$ cat config.mk
export PLATFORM = asap7
export DESIGN_NAME = inv_mixcolumn_seq
export DESIGN_NICKNAME = d
export VERILOG_FILES = /design/src/rtl/aes_pkg.sv /design/src/rtl/inv_mixcolumn_col.sv /design/src/rtl/inv_mixcolumn_seq.sv
export SDC_FILE = /design/constraint.sdc
export NUM_CORES = 1
export LEC_CHECK = 0
export BUFFER_PORTS_ARGS = -buffer_cell BUFx3_ASAP7_75t_R
export CORE_AREA = 1 1 35.4 18.5
export CORNER = BC
export DETAILED_ROUTE_END_ITERATION = 16
export DIE_AREA = 0 0 36.4 19.5
export SETUP_SLACK_MARGIN = 15.0
export SLEW_MARGIN = 20
export SYNTH_ARGS = -nofsm -noshare
export SYNTH_HDL_FRONTEND = slang
export SYNTH_SLANG_ARGS = --single-unit
$ cat constraint.sdc
# times in ps, capacitances in fF
create_clock -name clk -period 390 [get_ports clk]
set_clock_uncertainty 5 [all_clocks]
set_input_delay 39 -clock clk [delete_from_list [all_inputs] [get_ports clk]]
set_output_delay 39 -clock clk [all_outputs]
set_load 5 [all_outputs]
$ cat src/rtl/aes_pkg.sv
// Shared AES definitions: widths, GF(2^8) helpers, InvMixColumns coefficients
// and the sequential-unit FSM state type.
package aes_pkg;

  localparam int unsigned BYTE_W    = 8;
  localparam int unsigned COL_W     = 32;
  localparam int unsigned STATE_W   = 128;
  localparam int unsigned COL_IDX_W = 2;

  localparam logic [BYTE_W-1:0] INV_C_E = 8'h0e;
  localparam logic [BYTE_W-1:0] INV_C_B = 8'h0b;
  localparam logic [BYTE_W-1:0] INV_C_D = 8'h0d;
  localparam logic [BYTE_W-1:0] INV_C_9 = 8'h09;

  typedef enum logic [1:0] {
    IDLE = 2'd0,
    BUSY = 2'd1,
    DONE = 2'd2
  } state_e;

  // Multiply by x modulo x^8+x^4+x^3+x+1.
  function automatic logic [BYTE_W-1:0] xtime(input logic [BYTE_W-1:0] a);
    return {a[6:0], 1'b0} ^ (a[7] ? 8'h1b : 8'h00);
  endfunction

  // Constant multiply for the coefficients used by MixColumns and its inverse.
  function automatic logic [BYTE_W-1:0] gf_mul(input logic [BYTE_W-1:0] a,
                                               input logic [BYTE_W-1:0] c);
    logic [BYTE_W-1:0] x2;
    logic [BYTE_W-1:0] x4;
    logic [BYTE_W-1:0] x8;
    logic [BYTE_W-1:0] r;
    x2 = xtime(a);
    x4 = xtime(x2);
    x8 = xtime(x4);
    case (c)
      8'h02:   r = x2;
      8'h03:   r = x2 ^ a;
      8'h09:   r = x8 ^ a;
      8'h0b:   r = x8 ^ x2 ^ a;
      8'h0d:   r = x8 ^ x4 ^ a;
      8'h0e:   r = x8 ^ x4 ^ x2;
      default: r = '0;
    endcase
    return r;
  endfunction

endpackage

$ cat src/rtl/inv_mixcolumn_col.sv
// Combinational InvMixColumns on a single 32-bit column (top byte = row 0).
module inv_mixcolumn_col
  import aes_pkg::*;
(
  input  logic [COL_W-1:0] col_i,
  output logic [COL_W-1:0] col_o
);

  logic [BYTE_W-1:0] a0, a1, a2, a3;
  logic [BYTE_W-1:0] b0, b1, b2, b3;

  assign a0 = col_i[31:24];
  assign a1 = col_i[23:16];
  assign a2 = col_i[15:8];
  assign a3 = col_i[7:0];

  assign b0 = gf_mul(a0, INV_C_E) ^ gf_mul(a1, INV_C_B) ^ gf_mul(a2, INV_C_D) ^ gf_mul(a3, INV_C_9);
  assign b1 = gf_mul(a0, INV_C_9) ^ gf_mul(a1, INV_C_E) ^ gf_mul(a2, INV_C_B) ^ gf_mul(a3, INV_C_D);
  assign b2 = gf_mul(a0, INV_C_D) ^ gf_mul(a1, INV_C_9) ^ gf_mul(a2, INV_C_E) ^ gf_mul(a3, INV_C_B);
  assign b3 = gf_mul(a0, INV_C_B) ^ gf_mul(a1, INV_C_D) ^ gf_mul(a2, INV_C_9) ^ gf_mul(a3, INV_C_E);

  assign col_o = {b0, b1, b2, b3};

endmodule

$ cat src/rtl/inv_mixcolumn_seq.sv
// Sequential InvMixColumns: accepts a 128-bit state, transforms one column per
// clock through a shared column multiplier, then holds the result for output.
module inv_mixcolumn_seq
  import aes_pkg::*;
(
  input  logic               clk,
  input  logic               rst,
  input  logic               in_valid,
  output logic               in_ready,
  input  logic [STATE_W-1:0] in_data,
  output logic               out_valid,
  input  logic               out_ready,
  output logic [STATE_W-1:0] out_data
);

  localparam logic [COL_IDX_W-1:0] LAST_COL = COL_IDX_W'(3);

  state_e               state_q, state_d;
  logic [COL_IDX_W-1:0] col_q, col_d;
  logic [STATE_W-1:0]   data_q, data_d;
  logic                 in_ready_q;
  logic                 out_valid_q;
  logic [COL_W-1:0]     col_sel_c;
  logic [COL_W-1:0]     col_res_c;

  // Select the column currently being transformed.
  always_comb begin
    col_sel_c = data_q[127:96];
    case (col_q)
      2'd0: col_sel_c = data_q[127:96];
      2'd1: col_sel_c = data_q[95:64];
      2'd2: col_sel_c = data_q[63:32];
      2'd3: col_sel_c = data_q[31:0];
    endcase
  end

  inv_mixcolumn_col u_col (
    .col_i (col_sel_c),
    .col_o (col_res_c)
  );

  // Next-state, column counter and state-register update.
  always_comb begin
    state_d = state_q;
    col_d   = col_q;
    data_d  = data_q;
    case (state_q)
      IDLE: begin
        if (in_valid && in_ready_q) begin
          data_d  = in_data;
          col_d   = '0;
          state_d = BUSY;
        end
      end
      BUSY: begin
        case (col_q)
          2'd0: data_d[127:96] = col_res_c;
          2'd1: data_d[95:64]  = col_res_c;
          2'd2: data_d[63:32]  = col_res_c;
          2'd3: data_d[31:0]   = col_res_c;
        endcase
        col_d = col_q + COL_IDX_W'(1);
        if (col_q == LAST_COL) begin
          state_d = DONE;
        end
      end
      DONE: begin
        if (out_ready) begin
          state_d = IDLE;
        end
      end
      default: state_d = IDLE;
    endcase
  end

  // Handshake flags are registered copies of the next FSM state.
  always_ff @(posedge clk or posedge rst) begin
    if (rst) begin
      state_q     <= IDLE;
      col_q       <= '0;
      data_q      <= '0;
      in_ready_q  <= 1'b0;
      out_valid_q <= 1'b0;
    end else begin
      state_q     <= state_d;
      col_q       <= col_d;
      data_q      <= data_d;
      in_ready_q  <= (state_d == IDLE);
      out_valid_q <= (state_d == DONE);
    end
  end

  assign in_ready  = in_ready_q;
  assign out_valid = out_valid_q;
  assign out_data  = data_q;

endmodule

==> results of run 1 <==
==> logic make-up after synthesis <==
kind of cell / count (synthesis) / synth area share
XOR/XNOR: 99 / 0.0751
AO/OA/AOI/OAI: 691 / 0.486
other: 1 / 0.000207
AND/OR/NAND/NOR: 318 / 0.138
flip-flops: 133 / 0.238
buffers and inverters: 224 / 0.0621
==> worst max-delay path: cells and delay by family (launching register included) <==
family	cells	cell delay (ps)
buffers and inverters	1	32
and+or+nand+nor	3	89
DFF	1	54
AOI/OAI and AO/OA	5	152
==> cell type report <==
cell class	count	share of cell area
Clock buffer	20	0.0218
Tap cell	161	0.0177
Tie cell	133	0.0219
Inverter	138	0.0231
Multi-Input combinational cell	1108	0.558
Clock inverter	11	0.00571
Timing Repair Buffer	494	0.162
Sequential cell	133	0.190
==> worst paths after layout <==
kind,start,to,cells past startpoint
worst max-delay path,col_q[1],out_data[12],9
worst min-delay path,rst,out_data[55],3
worst max register to register,col_q[1],out_data[12],9
worst min register to register,out_data[27],out_data[27],1
max in group asynchronous,rst,out_data[85],4
min in group clk,in_data[65],out_data[65],4
==> placed cells by master, fill, tap and decap left out, types with 7 or more instances in the layout <==
cell	synthesis	routed
AND4x1	8	7
INVx1	136	135
OR4x1	7	7
BUFx16f	0	17
OAI21x1	26	26
AND3x1	23	23
OR3x1	46	44
AOI21x1	72	72
BUFx3	16	315
AND2x2	147	144
NOR3x1	9	9
XOR2x2	10	10
OA211x2	98	98
AOI211x1	74	74
AOI22x1	76	76
BUFx6f	3	21
NOR2x1	12	11
DFFASRHQNx1	133	133
AO22x1	11	11
AO21x1	76	73
NAND3x1	7	7
BUFx2	63	156
NAND2x1	54	53
TIEHIx1	1	133
AO32x1	8	8
OA21x2	82	82
XNOR2x2	89	89
AO211x2	160	160
==> layer usage <==
layer  track usage  wire length, um  vias up
M6               0               13        0
M7               0                0        -
M5          0.0224              203       10
M1               -                -     6417
M3           0.204             3040     1760
M2           0.324             3070    10500
M4          0.0694             1230      245
==> timing repair <==
action	4_1_cts	5_1_grt
endpoints found under the setup margin	12	74
setup buffers	4	24
hold buffers	154	1
resized for setup	1	9
endpoints found under the hold margin	87	7
cloned	1	0
pin swaps	1	18
==> through the flow <==
stage	utilization	hold WS [ps]	instances	worst slack (ps)
finish	0.448	-0.239	2198	5.63
global route	0.448	1.03	2198	11.1
CTS	0.443	0.363	2173	15.3
detailed placement	0.411	33.6	1983	7.01
global placement	0.411	33.4	1983	10.6
floorplan	-	32.2	1598	60.7
==> synthesized netlist by cell type <==
library cell,n,share of area
BUFx2,63,0.022
OR3x1,46,0.019
OA21x2,82,0.040
OR2x2,4,0.0017
AND2x2,147,0.061
INVx4,1,0.00041
BUFx3,16,0.0066
OA211x2,98,0.054
OR4x1,7,0.0034
AO21x2,1,0.00048
OAI21x1,26,0.014
AND4x1,8,0.0039
NOR3x1,9,0.0068
XNOR2x2,89,0.068
BUFx6f,3,0.0021
NOR2x1,12,0.0050
AOI21x1,72,0.040
OR3x2,1,0.00048
AO21x1,76,0.031
AO22x1,11,0.0068
AO32x1,8,0.0044
INVx1,136,0.028
DFFASRHQNx1,133,0.24
OA22x2,4,0.0028
NAND3x1,7,0.0053
OAI22x1,3,0.0021
AOI211x1,74,0.061
TIEHIx1,1,0.00021
XOR2x2,10,0.0076
BUFx12f,1,0.0012
BUFx4f,3,0.0017
AOI22x1,76,0.052
AO211x2,160,0.18
AND3x1,23,0.0095
INVx2,1,0.00028
NAND2x1,54,0.022
==> sequential cells by signal, indices dropped and copies added (netlist names) <==
| name | count |
|---|---|
| col_q | 2 |
| in_ready | 1 |
| out_data | 128 |
| state_q | 1 |
| out_valid | 1 |
==> impl_metrics.csv, run 1 <==
group,metric,value,unit
sta,period_share,0.986,
setup_path,crit_arrival,432,ps
sta,hold_ws,-0.239,ps
logic_synthesis,yosysSeqAreaShare,0.238,
setup_path,end_kind,"flop",
sta,tightest_slew,258,ps
sta,report.final.slew_viol_count,0,
clock_network,h-tree-depth,4,
floorplanning,fp.dieH,19.5,um
clock_network,worstSkewPairLatency,66,ps
cells_and_area,fill_cells,2964,
setup_path,critPathMaxFanout,67,
grt,grt_overflow_total,0,
sta,slew_headroom,0.195,
clock_network,numCtsBuffers,17,
flow_run,cap_violations,0,
grt,gr-usage-all-layers,0.125,
cells_and_area,seqCellArea,50.4,um^2
setup_path,max_stage_delay,54,ps
cells_and_area,syn2layout_area_growth,25.7,%
cells_and_area,nets,2157,
floorplanning,ios,262,
sta,setup_tns,0,ps
cells_and_area,multi_input_area,148,um^2
setup_path,crit_type,"flop to flop",
sta,finalCriticalPeriod,384,ps
setup_path,path_cells,"BUFx24 -> AO211x2 -> OA211x2 -> OAI21x1 -> AND4x2 -> NOR3x1 -> OA211x2 -> OR3x1 -> AO32x1",
floorplanning,dieArea,710,um^2
sta,setup_violations,0,
run_status,violations,"negative hold slack",
placed_design,place_congestion,0.686,
sta,rsz0062_at_grt,"true",
logic_synthesis,synth_area,211,um^2
route,wl_per_cell,3.44,um
route,first_pass_iters,4,
setup_path,critPathLaunchType,"flop",
clock_network,cts_tree,"done",
route,drc,0,
setup_path,r2r_slack,6,ps
floorplanning,core_area,593,um^2
clock_network,clockBufferDepth,2,
grt,grt_pass1_wl,10.5,mm
setup_path,critPathSlowestCell,"DFFASRHQNx1",
floorplanning,rows,64,
route,ant_nets,0,
sta,finalHoldViolations,1,
cells_and_area,finalInstanceArea,266,um^2
grt,grt_pass1_vias,16200,
logic_synthesis,synth.distinct_cells,36,
logic_synthesis,avgSynthCellArea,0.144,um^2
min_path,hp-class,"input pin to asynchronous set/reset pin",
setup_path,crit_top_cell,"OA211x2",
logic_synthesis,ys_ff_latch,133,
placed_design,placed_area,244,um^2
cells_and_area,n_antenna_cell,0,
logic_synthesis,syn_inst,1466,
placed_design,port_buffers,261,
floorplanning,start_util,0.356,
placed_design,dp_hpwl,6.05,mm
clock_network,cts.sinks,133,
grt,grt_start_max_net_pins,91,
sta,fmax,2600,MHz
route,num_vias,18900,
route,initialDrtViolationCount,488,
setup_path,crit_required,438,ps
run_status,status,"complete, but fails checks",
cells_and_area,drive_gt1_frac,0.556,
route,via_per_inst,8.61,
floorplanning,die_w,36.4,um
route,wirelength,7.56,mm
clock_network,cts.clk_slew.worst_paths,13,ps
logic_synthesis,ys_warn_count,1,
clock_network,root_buffer,"BUFx8",
Power of run 1 is not shown: default switching activity piles up to over one toggle a cycle in this logic, so the estimate is an artifact.
==> run 2: changes to the inputs <==
CTS_BUF_LIST = BUFx4_ASAP7_75t_R   (was unset)
==> impl_metrics.csv, run 2 (synthesis results as in run 1) <==
group,metric,value,unit
clock_network,clockBufferDepth,2,
floorplanning,ios,262,
floorplanning,fp.dieH,19.5,um
grt,grt_pass1_wl,10.5,mm
placed_design,place_congestion,0.686,
sta,rsz0062_at_grt,"true",
floorplanning,die_w,36.4,um
sta,tightest_slew,258,ps
setup_path,r2r_slack,2,ps
sta,finalCriticalPeriod,388,ps
floorplanning,dieArea,710,um^2
route,wl_per_cell,3.43,um
grt,grt_pass1_vias,16200,
sta,fmax,2580,MHz
route,initialDrtViolationCount,424,
grt,grt_overflow_total,0,
cells_and_area,multi_input_area,148,um^2
sta,setup_tns,0,ps
placed_design,port_buffers,261,
cells_and_area,drive_gt1_frac,0.555,
sta,finalHoldViolations,1,
setup_path,crit_arrival,438,ps
sta,report.final.slew_viol_count,0,
cells_and_area,fill_cells,2955,
setup_path,rr_startpoint,"col_q[1]",
clock_network,cts_tree,"done",
setup_path,worstRegToRegCells,9,
min_path,hp-class,"input pin to asynchronous set/reset pin",
grt,gr-usage-all-layers,0.124,
clock_network,worstSkewPairLatency,63,ps
clock_network,root_buffer,"BUFx4",
setup_path,crit_required,440,ps
cells_and_area,largest_reg_flops,128,
sta,period_share,0.994,
placed_design,dp_hpwl,6.05,mm
route,num_vias,18900,
floorplanning,start_util,0.356,
route,m3_length,3.01,mm
floorplanning,rows,64,
clock_network,h-tree-depth,4,
clock_network,cts.clk_slew.worst_paths,22,ps
cells_and_area,nets,2152,
sta,setup_violations,0,
floorplanning,core_area,593,um^2
cells_and_area,final_common_cell,"BUFx3",
route,ant_nets,0,
route,routed-wl-m4,1.24,mm
run_status,violations,"negative hold slack",
sta,slew_headroom,0.194,
setup_path,end_kind,"flop",
cells_and_area,n_antenna_cell,0,
clock_network,numCtsBuffers,17,
cells_and_area,seqCellArea,50.4,um^2
run_status,status,"complete, but fails checks",
flow_run,cap_violations,0,
route,m2_length,3.05,mm
route,via_per_inst,8.63,
route,drc,0,
route,first_pass_iters,4,
grt,grt_start_max_net_pins,91,
route,wirelength,7.53,mm
setup_path,crit_type,"flop to flop",
setup_path,timing.rr.end,"out_data[12]",
setup_path,critPathMaxFanout,67,
sta,hold_ws,-0.357,ps
clock_network,cts.sinks,133,
cells_and_area,final_cell_mix,"BUFx3, AO211x2, BUFx2, AND2x2, INVx1",
cells_and_area,syn2layout_area_growth,23.6,%
setup_path,critPathLaunchType,"flop",
-- run 2: cell count changes in the layout (fill, tap and decap cells not counted), sizes merged --
| cell | before | now |
|---|---|---|
| INV | 147 | 149 |
| BUF | 514 | 507 |
-- run 2: how the worst max path moves through the flow --
stage                     slack (ps)     start  depth (start not counted)            to
after detailed placement           7  col_q[0]                         10  out_data[44]
final                              2  col_q[1]                          9  out_data[12]
after CTS                         15  col_q[0]                         11  out_data[12]
after floorplan                   61  col_q[0]                         12   out_data[5]
after global routing              11  col_q[1]                         10  out_data[12]
after global placement            11  col_q[0]                         10  out_data[44]
-- run 2: area by class of cell --
type	instances	area share
Clock inverter	13	0.00625
Clock buffer	18	0.00703
Tap cell	161	0.0180
Inverter	138	0.0234
Multi-Input combinational cell	1108	0.567
Timing Repair Buffer	489	0.163
Sequential cell	133	0.193
Tie cell	133	0.0223
-- run 2: metal layers --
| layer | vias to the layer above | part of all wire | global-route usage |
|---|---|---|---|
| M3 | 1811 | 0.40 | 0.201 |
| M7 | - | 0 | 0 |
| M5 | 6 | 0.029 | 0.0227 |
| M4 | 259 | 0.17 | 0.0668 |
| M6 | 0 | 0.0013 | 0.00141 |
| M2 | 10400 | 0.41 | 0.324 |
| M1 | 6407 | - | - |
-- run 2: worst max-delay path, stage by stage (launching register included) --
cell and delay [ps]:
DFFASRHQNx1 55, BUFx24 31, AO211x2 39, OA211x2 40, OAI21x1 22, AND4x2 39
NOR3x1 23, OA211x2 26, OR3x1 28, AO32x1 27
-- run 2: through the flow --
step,cells,setup slack [ps],hold WS [ps],util,cell area [um^2]
finish,2193,2.23,-0.357,0.440,261
global route,2193,10.5,0.0506,0.440,261
CTS,2175,15.4,0.481,0.437,259
detailed placement,1983,7.01,33.6,0.411,244
global placement,1983,10.6,33.4,0.411,244
floorplan,1598,60.7,32.2,-,217
-- run 2: timing repair --
action	4_1_cts	5_1_grt
hold buffers	155	1
setup endpoints to repair	26	79
gates cloned	1	0
setup buffers	5	17
resized for setup	1	8
hold endpoints to repair	93	1
pin swaps	2	12
Power of run 2 is left out for the same reason.
==> run 3: changes to the inputs <==
CELL_PAD_IN_SITES_DETAIL_PLACEMENT = 0   (was unset)
CELL_PAD_IN_SITES_GLOBAL_PLACEMENT = 1   (was unset)
PLACE_DENSITY_LB_ADDON = 0.1   (was unset)
==> impl_metrics.csv, run 3 (synthesis results as in run 1) <==
group,metric,value,unit
grt,grt_pass1_vias,16200,
flow_run,cap_violations,0,
route,initialDrtViolationCount,351,
route,wirelength,7.80,mm
placed_design,place_congestion,0.683,
floorplanning,fp.dieH,19.5,um
clock_network,numCtsBuffers,17,
cells_and_area,seqCellArea,50.4,um^2
clock_network,h-tree-depth,4,
floorplanning,die_w,36.4,um
setup_path,end_kind,"flop",
cells_and_area,nets,2186,
clock_network,cts.sinks,133,
grt,grt_pass1_wl,10.6,mm
grt,grt_start_max_net_pins,73,
setup_path,timing.rr.end,"out_data[101]",
sta,setup_tns,0,ps
setup_path,critPathSlowestCell,"DFFASRHQNx1",
setup_path,crit_type,"flop to flop",
sta,hold_ws,2.69,ps
route,first_pass_iters,4,
cells_and_area,multi_input_area,149,um^2
clock_network,worstSkewPairLatency,63,ps
placed_design,placedCellCount,2000,
floorplanning,dieArea,710,um^2
floorplanning,start_util,0.356,
route,via_per_inst,8.50,
sta,finalHoldViolations,0,
setup_path,critPathMaxFanout,9,
setup_path,crit_family,"compound AO/OA/AOI/OAI gates",
grt,gr-usage-all-layers,0.128,
cells_and_area,drive_gt1_frac,0.564,
run_status,status,"completed",
setup_path,rr_startpoint,"col_q[0]",
route,wl_per_cell,3.50,um
sta,rsz0062_at_grt,"false",
floorplanning,core_area,593,um^2
clock_network,clockBufferDepth,2,
route,m3_length,3.03,mm
cells_and_area,n_antenna_cell,0,
min_path,hp-class,"input pin to asynchronous set/reset pin",
route,num_vias,18900,
setup_path,critPathLaunchType,"flop",
setup_path,path_cells,"BUFx3 -> BUFx24 -> AND2x4 -> AO211x2 -> OA211x2 -> AO211x2 -> OA211x2 -> OR3x2 -> AO21x1 -> AO21x2 -> AOI22x1",
sta,report.final.slew_viol_count,0,
cells_and_area,syn2layout_area_growth,25.7,%
sta,tightest_slew,179,ps
route,m2_length,3.39,mm
clock_network,cts.clk_slew.worst_paths,22,ps
cells_and_area,largest_reg_flops,128,
cells_and_area,fill_cells,3193,
sta,period_share,0.950,
cells_and_area,utilization,0.448,
clock_network,root_buffer,"BUFx4",
setup_path,r2r_slack,19,ps
sta,slew_headroom,0.441,
setup_path,crit_arrival,412,ps
placed_design,dp_hpwl,6.31,mm
setup_path,crit_required,431,ps
setup_path,worstRegToRegCells,11,
cells_and_area,finalNonFillerCells,2228,
floorplanning,ios,262,
route,ant_nets,0,
clock_network,cts_tree,"done",
sta,finalCriticalPeriod,371,ps
grt,grt_overflow_total,0,
floorplanning,rows,64,
cells_and_area,final_cell_mix,"BUFx3, BUFx2, AO211x2, INVx1, AND2x2",
route,drc,0,
setup_path,path_buf_inv,2,
sta,fmax,2700,MHz
cells_and_area,final_common_cell,"BUFx3",
sta,setup_violations,0,
route,routed-wl-m4,1.11,mm
placed_design,port_buffers,261,
setup_path,max_stage_delay,57,ps
-- run 3: changes by cell type in the layout (fill, tap and decap cells not counted), moves of 3 or more --
cell | before | now
AND2x2 | 145 | 134
AND2x4 | 2 | 13
BUFx12f | 0 | 3
BUFx16f | 1 | 5
BUFx2 | 156 | 163
BUFx3 | 311 | 328
-- run 3: worst max path at each step --
stage,from,end,slack [ps],cells past startpoint
floorplan,col_q[0],out_data[5],61,12
global placement,col_q[0],out_data[52],14,10
detailed placement,col_q[0],out_data[101],13,10
CTS,col_q[0],out_data[44],15,10
global route,col_q[0],out_data[1],15,12
finish,col_q[0],out_data[101],19,11
-- run 3: metal layers --
layer  GRT usage  share of wire  vias up
M4        0.0662           0.14      262
M7             0              0        -
M1             -              -     6476
M6       0.00601         0.0051        0
M3         0.201           0.39     1475
M2         0.338           0.43    10700
M5        0.0253          0.030       10
-- run 3: worst reg2reg max path, delay by kind of cell (launching register included) --
family | cells | stage delay, ps
compound gates | 7 | 191
buf+inv | 2 | 41
flops | 1 | 57
simple gates | 2 | 61
-- run 3: what timing repair did --
| action | 4_1_cts | 5_1_grt |
|---|---|---|
| endpoints found under the hold margin | 105 | 18 |
| endpoints found under the setup margin | 15 | 128 |
| setup buffers | 4 | 22 |
| cloned | 0 | 5 |
| pin swaps | 1 | 18 |
| resized for setup | 0 | 33 |
| hold buffers | 161 | 2 |
-- run 3: layout make-up --
| type | instances | share of cell area |
|---|---|---|
| clock inverter | 14 | 0.00537 |
| timing repair inverter | 1 | 0.000329 |
| tap | 161 | 0.0177 |
| tie | 133 | 0.0219 |
| inverter | 138 | 0.0233 |
| timing repair buffer | 522 | 0.175 |
| sequential | 133 | 0.190 |
| multi-input combinational | 1108 | 0.560 |
| clock buffer | 18 | 0.00691 |
-- run 3: stage by stage --
stage	setup slack, ps	instance area [um^2]
floorplan	60.7	217
global placement	13.7	245
detailed placement	12.6	245
CTS	15.4	260
global route	14.7	266
finish	19.5	266
Power of run 3 is left out for the same reason.
